$ cat config.mk
export PLATFORM = ihp-sg13g2
export DESIGN_NAME = uart_rx
export DESIGN_NICKNAME = d
export VERILOG_FILES = /design/src/rtl/uart_pkg.sv /design/src/rtl/uart_sync.sv /design/src/rtl/uart_rx.sv
export SDC_FILE = /design/constraint.sdc
export NUM_CORES = 1
export LEC_CHECK = 0
export BUFFER_PORTS_ARGS = -buffer_cell sg13g2_buf_2
export CORE_MARGIN = 25
export CORE_UTILIZATION = 53
export CTS_CLUSTER_DIAMETER = 100
export DETAILED_ROUTE_END_ITERATION = 8
export PLACE_DENSITY = 0.77
export SYNTH_ARGS = -nofsm -noshare
export SYNTH_HDL_FRONTEND = slang
export SYNTH_SLANG_ARGS = --single-unit
$ cat constraint.sdc
create_clock -name sclk -period 1.2 [get_ports sclk]
set_input_delay 0.12 -clock sclk [delete_from_list [all_inputs] [get_ports sclk]]
set_output_delay 0.12 -clock sclk [all_outputs]
set_load 0.01 [all_outputs]
$ cat src/rtl/uart_pkg.sv
// Shared UART constants and receiver state encoding.
package uart_pkg;

  localparam int unsigned UART_CLKS_PER_BIT = 5209;
  localparam int unsigned FRAME_W           = 8;

  typedef enum logic [2:0] {
    ST_IDLE  = 3'd0,
    ST_START = 3'd1,
    ST_DATA  = 3'd2,
    ST_STOP  = 3'd3,
    ST_BREAK = 3'd4
  } rx_state_e;

endpackage

$ cat src/rtl/uart_sync.sv
// Multi-flop synchroniser for an asynchronous idle-high line; resets to 1.
module uart_sync #(
  parameter int unsigned STAGES = 2
) (
  input  logic clk_i,
  input  logic rst_ni,
  input  logic d_i,
  output logic q_o
);

  logic [STAGES-1:0] sync_q;

  always_ff @(posedge clk_i or negedge rst_ni) begin
    if (!rst_ni) sync_q <= '1;
    else         sync_q <= {sync_q[STAGES-2:0], d_i};
  end

  assign q_o = sync_q[STAGES-1];

endmodule

$ cat src/rtl/uart_rx.sv
// 8N1 UART receiver: mid-bit sampling, stop-bit check, valid/ack handshake with sticky flags.
module uart_rx
  import uart_pkg::*;
#(
  parameter int unsigned CLKS_PER_BIT = UART_CLKS_PER_BIT,
  parameter int unsigned SYNC_STAGES  = 2
) (
  input  logic               sclk,
  input  logic               reset,
  input  logic               din,
  output logic [FRAME_W-1:0] data,
  output logic               rx_valid,
  input  logic               rx_ack,
  output logic               frame_err,
  output logic               overrun,
  output logic               busy
);

  localparam int unsigned CNT_W = $clog2(CLKS_PER_BIT);
  localparam logic [CNT_W-1:0] CNT_HALF = CNT_W'(CLKS_PER_BIT / 2 - 1);
  localparam logic [CNT_W-1:0] CNT_FULL = CNT_W'(CLKS_PER_BIT - 1);

  logic din_s;

  rx_state_e          state_q, state_d;
  logic [CNT_W-1:0]   cnt_q, cnt_d;
  logic [2:0]         idx_q, idx_d;
  logic [FRAME_W-1:0] shift_q, shift_d;
  logic [FRAME_W-1:0] data_q, data_d;
  logic               rx_valid_q, rx_valid_d;
  logic               frame_err_q, frame_err_d;
  logic               overrun_q, overrun_d;
  logic               busy_q, busy_d;
  logic               deliver_c, ferr_set_c;

  uart_sync #(.STAGES(SYNC_STAGES)) u_sync (
    .clk_i  (sclk),
    .rst_ni (reset),
    .d_i    (din),
    .q_o    (din_s)
  );

  always_ff @(posedge sclk or negedge reset) begin
    if (!reset) begin
      state_q     <= ST_IDLE;
      cnt_q       <= '0;
      idx_q       <= '0;
      shift_q     <= '0;
      data_q      <= '0;
      rx_valid_q  <= 1'b0;
      frame_err_q <= 1'b0;
      overrun_q   <= 1'b0;
      busy_q      <= 1'b0;
    end else begin
      state_q     <= state_d;
      cnt_q       <= cnt_d;
      idx_q       <= idx_d;
      shift_q     <= shift_d;
      data_q      <= data_d;
      rx_valid_q  <= rx_valid_d;
      frame_err_q <= frame_err_d;
      overrun_q   <= overrun_d;
      busy_q      <= busy_d;
    end
  end

  always_comb begin
    state_d     = state_q;
    cnt_d       = cnt_q;
    idx_d       = idx_q;
    shift_d     = shift_q;
    data_d      = data_q;
    rx_valid_d  = rx_valid_q;
    frame_err_d = frame_err_q;
    overrun_d   = overrun_q;
    deliver_c   = 1'b0;
    ferr_set_c  = 1'b0;

    case (state_q)
      ST_IDLE: begin
        if (!din_s) begin
          state_d = ST_START;
          cnt_d   = CNT_HALF;
        end
      end
      ST_START: begin
        if (cnt_q != '0) begin
          cnt_d = cnt_q - CNT_W'(1);
        end else if (!din_s) begin
          state_d = ST_DATA;
          cnt_d   = CNT_FULL;
          idx_d   = '0;
        end else begin
          state_d = ST_IDLE;
        end
      end
      ST_DATA: begin
        if (cnt_q != '0) begin
          cnt_d = cnt_q - CNT_W'(1);
        end else begin
          shift_d[idx_q] = din_s;
          cnt_d          = CNT_FULL;
          if (idx_q == 3'd7) state_d = ST_STOP;
          else               idx_d   = idx_q + 3'd1;
        end
      end
      ST_STOP: begin
        if (cnt_q != '0) begin
          cnt_d = cnt_q - CNT_W'(1);
        end else if (din_s) begin
          state_d   = ST_IDLE;
          deliver_c = 1'b1;
        end else begin
          state_d    = ST_BREAK;
          ferr_set_c = 1'b1;
        end
      end
      ST_BREAK: begin
        if (din_s) state_d = ST_IDLE;
      end
      default: state_d = ST_IDLE;
    endcase

    // Ack clears first; a same-cycle delivery or framing error then takes priority.
    if (rx_ack) begin
      frame_err_d = 1'b0;
      overrun_d   = 1'b0;
      rx_valid_d  = 1'b0;
    end
    if (deliver_c) begin
      data_d     = shift_q;
      rx_valid_d = 1'b1;
      if (rx_valid_q && !rx_ack) overrun_d = 1'b1;
    end
    if (ferr_set_c) frame_err_d = 1'b1;

    busy_d = (state_d != ST_IDLE);
  end

  assign data      = data_q;
  assign rx_valid  = rx_valid_q;
  assign frame_err = frame_err_q;
  assign overrun   = overrun_q;
  assign busy      = busy_q;

endmodule

==> out/summary.txt, run 1 <==
Primary FF master, synth: dfrbpq_1
Cell with the most instances after synthesis: dfrbpq_1
RSZ-0062 raised after global routing: true
XOR/XNOR Fraction of Synth Area: 0
Fmax: 791 MHz
WP data required: 1.27 ns
Die Area: 18,100 um^2
Area leader, netlist: dfrbpq_1
Metal4 Usage GRT: 0
Finished Layout Cells: 286
YS warnings: 1
First-pass detailed-route iteration total: 4
Metal2 Wirelength: 3760 um
Crit-path max FO: 4
Compound-gate portion of the synthesized area: 0.122
Max-fanout violation count: 0
Metal2 GRT Util: 0.143
Main combinational cell family by area after synthesis: simple AND/OR/NAND/NOR gates
Die H: 134 um
Crit Path Category: register to register
Vias in the first global route: 1,781
CTS Buffer Depth: 2
WL per Instance: 24.3 um
Arr. time, crit path: 1.34 ns
Cells after Synth: 213
Synth top area share: 0.532
Global-route wire length before repair: 10,900 um
Gr ovfl total: 0
Antenna cells: 0
Worst hold slack: 0.0582 ns
Worst Setup End Kind: register
PnR worst setup slack: -0.0648 ns
Inst Count DP: 258
Layout net count: 285
Leakage: 153 nW
Initial antenna violation count: 0
Place WS: -0.0524 ns
Core area: 6630 um^2
Clk root buf: buf_4
Area growth, synth to finish: 22.1%
TritonCTS Buffers: 9
DP HPWL: 4940 um
Tap cells: 0
Metal3 routed WL: 2940 um
Most used routing layer: Metal2
CTS clk-pin slew, worst paths: 0.05 ns
Drt initial violations: 167
WHS Path Cells: 2
CP bufs+invs: 2
Die Wd: 134 um
DRT antenna net count: 0
Core Util, Final: 0.695
Pwr dens: 734 nW/um^2
Failing checks: negative setup slack
PortBufs: 15
H-tree levels: 3
Total of max-cap violations: 0
Synth area leaders: dfrbpq_1 (53%), mux2_1 (8.2%), o21ai_1 (5.1%)
Row cnt: 21
Worst setup SP type: register
Clk_skew: 0.00793 ns
Post-Syn Area: 3770 um^2
Syn nets: 217
Worst-Skew Late Latency: 0.23 ns
Synthesized area per cell: 17.7 um^2
CP Cell Sequence: or4_1 -> nor4_2 -> buf_2 -> buf_1 -> nand3_1 -> a221oi_1
DRC: 0
Status: finished, violations left
Max-slew headroom: 0.868
IO Count: 16
Sequential cell area fraction in the yosys report: 0.532
CP delay by family, top: simple AND/OR/NAND/NOR gates
Worst reg-to-reg path cell count: 6
Final Hold Fails: 0
VDD IR max: 9.15 mV
FF+latch count, synth: 41
Tightest Hold Check Type: input pin to register
Mux contribution to synthesized area: 0.0818
RePlAce Congestion: 0.482
Distinct cells, synth: 24
Worst Max-Slew Pin Slew: 0.332 ns
Metal3 Use GR: 0.0822
TritonCTS clock tree: done
Fin. max-slew vios: 0
Largest net degree at the start of global routing: 9
Critical path depth in cells: 6
# setup viols final: 19
Crit path max-delay cell type: or4_1
Clock Sinks: 41
Starting Density: 0.569
Gr usage total: 0.0545
Fraction of layout cells with a size suffix above 1: 0.185
Simple-gate share of the synthesized area: 0.215
Total power: 0.00338 W
Final worst-path cycle share: 1.05
Metal4 wire length: 230 um
Tmin final: 1.26 ns
Synth cell count leaders: dfrbpq_1 (41), o21ai_1 (21), mux2_1 (17), nor2_1 (16)
DR vias/cell: 6.39
Total Wirelength: 6940 um
Critical path's largest stage delay: 0.23 ns
DR vias: 1,827
==> cells in the final DEF (no fill, tap or decap), drive strengths merged, types with 7 or more instances in the layout <==
master  count
a21o        7
mux2       17
nand4       7
dfrbpq     41
o21ai      21
inv        19
nor3        9
buf        80
nor4       11
nor2       16
nand3      12
==> worst paths after layout <==
kind	startpoint	end	slack, ns
max in group asynchronous	reset	shift_q[7]	0.70
min in group asynchronous	reset	shift_q[3]	0.14
setup reg to reg	cnt_q[9]	state_q[0]	-0.06
setup / recovery	cnt_q[9]	state_q[0]	-0.06
hold / removal	rx_ack	frame_err	0.06
hold reg to reg	u_sync.sync_q[0]	u_sync.sync_q[1]	0.20
==> what timing repair did <==
action                     CTS  global route
hold buffers                 1             0
hold endpoints to repair     1             0
resized for setup           12            17
pin swaps                    9            16
setup endpoints to repair   26            37
setup buffers                5             6
==> worst reg2reg max path, stage by stage (launching register included) <==
cell and delay (ns):
dfrbpq_1 0.19, or4_1 0.23, nor4_2 0.19, buf_2 0.16
buf_1 0.08, nand3_1 0.08, a221oi_1 0.17
==> per-stage QoR <==
step	cell area [um^2]	setup TNS [ns]
6_report	4610	-0.501
5_1_grt	4610	-2.66
4_1_cts	4440	-0.449
3_5_place_dp	4130	-0.453
3_3_place_gp	4130	-0.000872
2_1_floorplan	3770	0
==> routing by layer <==
metal   vias to the layer above  part of all wire
Metal5                        -                 0
Metal4                        0             0.033
Metal3                       53              0.42
Metal2                      825              0.54
Metal1                      949                 -
==> flip-flops by register name, summed over array words and instances (netlist names) <==
name / flops
idx_q: 3
overrun: 1
shift_q: 8
cnt_q: 13
data: 8
frame_err: 1
state_q: 3
u_sync.sync_q: 2
rx_valid: 1
busy: 1
==> area by class of cell <==
cell class              instances  area [um^2]
fillers                       312         2020
flip-flops and latches         41         2010
multi-input cells             145         1670
repair buffers                 72          697
clock buffers                   9          131
inverters                      12         65.3
clock inverters                 7         38.1
==> where the power goes <==
group | internal, W | switching [W]
sequential | 0.00209 | 0.0000554
clock | 0.000293 | 0.000320
combinational | 0.000264 | 0.000361
==> cell families (layout without fill, tap and decap cells) <==
group,Yosys count,in the layout
AOI/OAI and AO/OA,44,44
buffers and inverters,27,100
DFF,41,41
muxes,17,17
and+or+nand+nor,84,84
Power figures use the tool's default switching activity.
==> run 2, diff against run 1 <==
Settings changed: BUFFER_PORTS_ARGS -buffer_cell sg13g2_buf_2 to -buffer_cell sg13g2_buf_1.
==> run 2 against run 1 <==
Against the previous run:
- clock skew grew 0.0011 ns
- the flow still finishes with violations (negative setup slack)
- fmax shrank 1.3%
- flip-flop and latch count is the same
- register-to-register slack lost 0.02 ns
- core utilization shrank 2.5 points
- critical path depth is the same
- die area is the same
- critical path type unchanged
- global-route usage shrank 0.12 points
==> out/summary.txt, run 2 (same netlist as run 1, synthesis figures left out) <==
Status: finished, violations left
Failing checks: negative setup slack
IO Count: 16 (unchanged)
Clock Sinks: 41 (unchanged)
Final worst-path cycle share: 1.07 (+0.0140)
Worst Max-Slew Pin Slew: 0.342 ns (+0.0107 ns)
WP data required: 1.31 ns (+0.04 ns)
Worst hold slack: 0.0690 ns (+0.0108 ns)
Setup TNS: -0.763 ns (-0.262 ns)
Fillers: 322 (+3.2%)
PortBufs: 15 (unchanged)
# setup viols final: 20 (+1)
Area growth, synth to finish: 17.7%
Internal power: 0.00264 W (-0.36%)
Layout net count: 283 (-0.70%)
RePlAce Congestion: 0.476 (-1.4%)
CTS Buffer Depth: 2 (unchanged)
Tightest Hold Check Type: input pin to register
Max-slew headroom: 0.863 (-0.00427)
DR vias: 1,826 (-0.055%)
Die Area: 18,100 um^2 (unchanged)
Antenna cells: 0 (unchanged)
Clock share of power: 0.183 (+0.002)
Total Wirelength: 6670 um (-3.8%)
DR top layer: Metal4
Metal4 wire length: 227 um (-1.3%)
Total of max-cap violations: 0 (unchanged)
RSZ-0062 raised after global routing: true
Row cnt: 21 (unchanged)
Die H: 134 um (unchanged)
CP delay by family, top: simple AND/OR/NAND/NOR gates
Initial antenna violation count: 0 (unchanged)
Fmax: 780 MHz (-1.3%)
Area of the multi-input gates: 1630 um^2 (-2.1%)
Metal2 Wirelength: 3570 um (-5.0%)
CTS clk-pin slew, worst paths: 0.05 ns (about the same)
Gr usage total: 0.0533 (-0.00124)
Die Wd: 134 um (unchanged)
Metal3 routed WL: 2870 um (-2.5%)
PnR worst setup slack: -0.0817 ns (-0.0168 ns)
TritonCTS Buffers: 9 (unchanged)
Largest register FFs: 13 (unchanged)
Gr ovfl total: 0 (unchanged)
Top reg by flops: cnt_q
H-tree levels: 3 (unchanged)
Crit Path Category: register to register
Fin. max-slew vios: 0 (unchanged)
Max-fanout violation count: 0 (unchanged)
Top cell by count, worst path: buf_2
Sw power: 0.000710 W (-3.7%)
Global-route wire length before repair: 10,900 um (+0.33%)
Switching Share: 0.212 (-0.00577)
Comb pwr share: 0.176 (-0.009)
Critical path's largest stage delay: 0.23 ns (about the same)
Storage element area: 2010 um^2 (about the same)
Core area: 6630 um^2 (unchanged)
Worst Setup End Kind: register
Place WS: -0.0617 ns (-0.00935 ns)
Pwr dens: 754 nW/um^2 (+2.7%)
Tap cells: 0 (unchanged)
CP Cell Sequence: or4_1 -> nor4_2 -> buf_2 -> buf_2 -> nand4_1 -> mux2_1
DR vias/cell: 6.43 (+0.65%)
Most common cell after layout, fill and taps aside: buf_1
First-pass detailed-route iteration total: 4 (unchanged)
TritonCTS clock tree: done
Clk root buf: buf_4
DRC: 0 (unchanged)
Vias in the first global route: 1,834 (+3.0%)
Crit path max-delay cell type: or4_1
Tmin final: 1.28 ns (+0.0168 ns)
Largest net degree at the start of global routing: 9 (unchanged)
Arr. time, crit path: 1.39 ns (+0.05 ns)
Worst-Skew Late Latency: 0.23 ns (about the same)
Drt initial violations: 153 (-8.4%)
WL per Instance: 23.5 um (-3.1%)
Sequential share of power: 0.641 (+0.007)
Fraction of layout cells with a size suffix above 1: 0.0986 (-0.0867)
Leakage: 160 nW (+4.5%)
DRT antenna net count: 0 (unchanged)
DP HPWL: 5010 um (+1.5%)
Most frequent cells in the layout: buf_1 (57), dfrbpq_1 (41), o21ai_1 (21), inv_1 (19), mux2_1 (17)
Starting Density: 0.569 (unchanged)
VDD IR max: 8.05 mV (-12%)
Final Hold Fails: 0 (unchanged)
Clk_skew: 0.00901 ns (+0.00108 ns)
CP bufs+invs: 2 (unchanged)
Worst setup SP type: register
Crit-path max FO: 4 (unchanged)
## run 2: cell count changes in the layout (fill, tap and decap cells not counted), moves of 2 or more
cell,delta
buf_1,+15
buf_2,-11
nor2_2,-3
or2_2,-2
buf_8,-6
or2_1,+2
nor4_1,+2
nor4_2,-2
nor2_1,+3
## run 2: timing repair
action / 4_1_cts / 5_1_grt
setup endpoints to repair: 23 / 39
setup buffers: 2 / 4
pin swaps: 10 / 6
hold buffers: 1 / 0
hold endpoints to repair: 1 / 0
cloned: 0 / 0
resized for setup: 4 / 9
## run 2: worst paths after layout
kind | from | end | slack, ns | cells after the start
worst max-delay path | cnt_q[9] | shift_q[1] | -0.08 | 6
worst min-delay path | rx_ack | frame_err | 0.07 | 2
worst max register to register | cnt_q[9] | shift_q[1] | -0.08 | 6
worst min register to register | u_sync.sync_q[0] | u_sync.sync_q[1] | 0.20 | 0
max in group asynchronous | reset | idx_q[0] | 0.67 | 3
min in group asynchronous | reset | cnt_q[10] | 0.13 | 1
## run 2: layer usage
metal | up-vias | track usage
Metal5 | - | 0
Metal3 | 61 | 0.0805
Metal4 | 0 | 0
Metal2 | 818 | 0.139
Metal1 | 947 | -
## run 2: layout make-up
class,count,area share
Clock inverter,7,0.00859
Sequential cell,41,0.453
Timing Repair Buffer,70,0.127
Inverter,12,0.0147
Clock buffer,9,0.0294
Multi-Input combinational cell,145,0.368
## run 2: through the flow
stage,total power [W],cell area (um^2),cells,utilization
floorplan,0.00253,3770,213,-
global placement,0.00271,4140,262,0.625
detailed placement,0.00273,4140,262,0.625
CTS,0.00335,4360,281,0.657
global route,0.00351,4440,284,0.669
finish,0.00335,4440,284,0.669
## run 2: power by group through the flow
stage          registers, W  clock network (W)  logic (W)
6_report            0.00215           0.000611   0.000588
4_1_cts             0.00215           0.000631   0.000570
3_3_place_gp        0.00216                  0   0.000552
2_1_floorplan       0.00220                  0   0.000331
5_1_grt             0.00216           0.000690   0.000657
3_5_place_dp        0.00217                  0   0.000558
==> run 3, diff against run 2 <==
Settings changed: CELL_PAD_IN_SITES_DETAIL_PLACEMENT set to 0, CELL_PAD_IN_SITES_GLOBAL_PLACEMENT set to 1, CORE_UTILIZATION 53 to 48, PLACE_DENSITY 0.77 to unset, PLACE_DENSITY_LB_ADDON set to 0.1.
Clock period 1.2 ns to 1.3 ns, I/O delays scaled along.
==> run 3 against run 2 <==
Against the previous run:
- the run now ends clean
- setup slack improved by 0.12 ns
- clock-buffer cell count is the same
- via count decreased by 2.0%
- first-iteration DRC count is 32% lower
- combinational power fell by 11%
- final cell count fell by 3.2%
- fmax rose by 1.9%
- clock power is 8.3% lower
- worst hold slack gained 0.0054 ns
- largest cell class unchanged
==> out/summary.txt, run 3 (same netlist as run 1, synthesis figures left out) <==
Layout net count: 274 (-3.2%)
PortBufs: 15 (unchanged)
Die Wd: 139 um (+3.2%)
RSZ-0062 raised after global routing: true
PnR worst setup slack: 0.0427 ns (+0.124 ns)
Crit Path Category: register to register
WP data required: 1.41 ns (+0.10 ns)
Area growth, synth to finish: 14.6%
Fraction of layout cells with a size suffix above 1: 0.0727 (-0.0259)
CP delay by family, top: simple AND/OR/NAND/NOR gates
DP HPWL: 5380 um (+7.5%)
Leakage: 225 nW (+41%)
Top reg by flops: cnt_q
TritonCTS Buffers: 9 (unchanged)
DP Area: 4110 um^2 (-0.70%)
Vias in the first global route: 1,845 (+0.60%)
Gr usage total: 0.0510 (-0.00231)
Reg2reg setup slack: 0.04 ns (+0.12 ns)
CTS clk-pin slew, worst paths: 0.04 ns (about the same)
IO Count: 16 (unchanged)
Total Wirelength: 6880 um (+3.1%)
Core area: 7640 um^2 (+15%)
CP bufs+invs: 1 (-1)
Clock Sinks: 41 (unchanged)
Worst-Skew Late Latency: 0.23 ns (about the same)
Layout Cell Area excl Fill: 4320 um^2 (-2.6%)
Antenna cells: 0 (unchanged)
TritonCTS clock tree: done
Fmax: 795 MHz (+1.9%)
Tap cells: 0 (unchanged)
H-tree levels: 3 (unchanged)
Initial antenna violation count: 0 (unchanged)
Most common cell after layout, fill and taps aside: buf_1
Total power: 0.00307 W (-8.1%)
Clk root buf: buf_4
Row cnt: 23 (+9.5%)
Metal2 GRT Util: 0.135 (-0.00408)
Worst Max-Slew Pin Slew: 0.306 ns (-0.0361 ns)
Tmin final: 1.26 ns (-0.0244 ns)
Worst Setup End Kind: register
Most used routing layer: Metal2
Largest net degree at the start of global routing: 9 (unchanged)
Global-route wire length before repair: 11,100 um (+1.7%)
Critical path's largest stage delay: 0.24 ns (about the same)
Max-slew headroom: 0.878 (+0.0144)
First-pass detailed-route iteration total: 4 (unchanged)
DRC: 0 (unchanged)
Crit path max-delay cell type: or4_1
VDD IR max: 4.31 mV (-47%)
CTS Buffer Depth: 2 (unchanged)
Largest register FFs: 13 (unchanged)
DRT antenna net count: 0 (unchanged)
WL per Instance: 25.0 um (+6.5%)
Fillers: 423 (+31%)
Finished Layout Cells: 275 (-3.2%)
Status: finished clean
Tightest Hold Check Type: input pin to register
Final worst-path cycle share: 0.967 (-0.101)
RePlAce Congestion: 0.479 (+0.67%)
Starting Density: 0.494 (-0.0750)
Arr. time, crit path: 1.37 ns (-0.02 ns)
# setup viols final: 0 (-100%)
Inst Count DP: 257 (-1.9%)
Total of max-cap violations: 0 (unchanged)
Drt initial violations: 104 (-32%)
Die Area: 19,200 um^2 (+6.5%)
Most frequent cells in the layout: buf_1 (51), dfrbpq_1 (41), o21ai_1 (21), inv_1 (19), mux2_1 (17)
Final Hold Fails: 0 (unchanged)
Max-fanout violation count: 0 (unchanged)
Die H: 139 um (+3.2%)
Crit-path max FO: 6 (+2)
DR vias: 1,790 (-2.0%)
Metal4 Usage GRT: 0 (unchanged)
Place WS: -0.0203 ns (+0.0415 ns)
Clk_skew: 0.00720 ns (-0.00181 ns)
Worst setup SP type: register
Fin. max-slew vios: 0 (unchanged)
Pwr dens: 711 nW/um^2 (-5.7%)
Metal3 Use GR: 0.0754 (-0.00504)
Gr ovfl total: 0 (unchanged)
DR vias/cell: 6.51 (+1.2%)
CP Cell Sequence: or4_1 -> nor4_2 -> nand4_1 -> buf_2 -> mux2_1
## run 3: cell count changes in the layout (fill, tap and decap cells not counted), sizes merged
cell / delta
buf: -9
## run 3: through the flow
step,util,hold slack (ns),setup TNS (ns)
2_1_floorplan,-,0.181,0
3_3_place_gp,0.538,0.188,0
3_5_place_dp,0.538,0.188,-0.0203
4_1_cts,0.563,0.0590,0
5_1_grt,0.566,0.0618,-0.233
6_report,0.566,0.0745,0
## run 3: final timing paths
path                                     to        startpoint  cells after the start
setup / recovery                    data[6]          cnt_q[0]                      5
hold / removal                    frame_err            rx_ack                      2
setup reg to reg                    data[6]          cnt_q[0]                      5
hold reg to reg            u_sync.sync_q[1]  u_sync.sync_q[0]                      0
max in group asynchronous        shift_q[2]             reset                      3
min in group asynchronous         cnt_q[11]             reset                      1
## run 3: final cells by class
cell class | count | area (um^2) | area share
inverters | 12 | 65.3 | 0.0151
clock buffers | 9 | 131 | 0.0302
flip-flops and latches | 41 | 2010 | 0.465
clock inverters | 7 | 38.1 | 0.00881
repair buffers | 61 | 488 | 0.113
multi-input cells | 145 | 1590 | 0.368
## run 3: power breakdown
part,switching (W),internal [W]
Sequential,0.0000596,0.00193
Clock,0.000290,0.000270
Combinational,0.000297,0.000228
Total,0.000647,0.00243
## run 3: timing repair
item                                    4_1_cts  5_1_grt
gates resized for setup                       2        4
setup buffers                                 0        1
pin swaps                                     1        8
hold buffers                                  1        0
endpoints found under the hold margin         1        0
gates cloned                                  0        0
endpoints found under the setup margin        6       23
## run 3: routing by layer
layer / vias up / wire (um)
Metal4: 0 / 160
Metal2: 820 / 3930
Metal1: 928 / -
Metal5: - / 0
Metal3: 42 / 2790
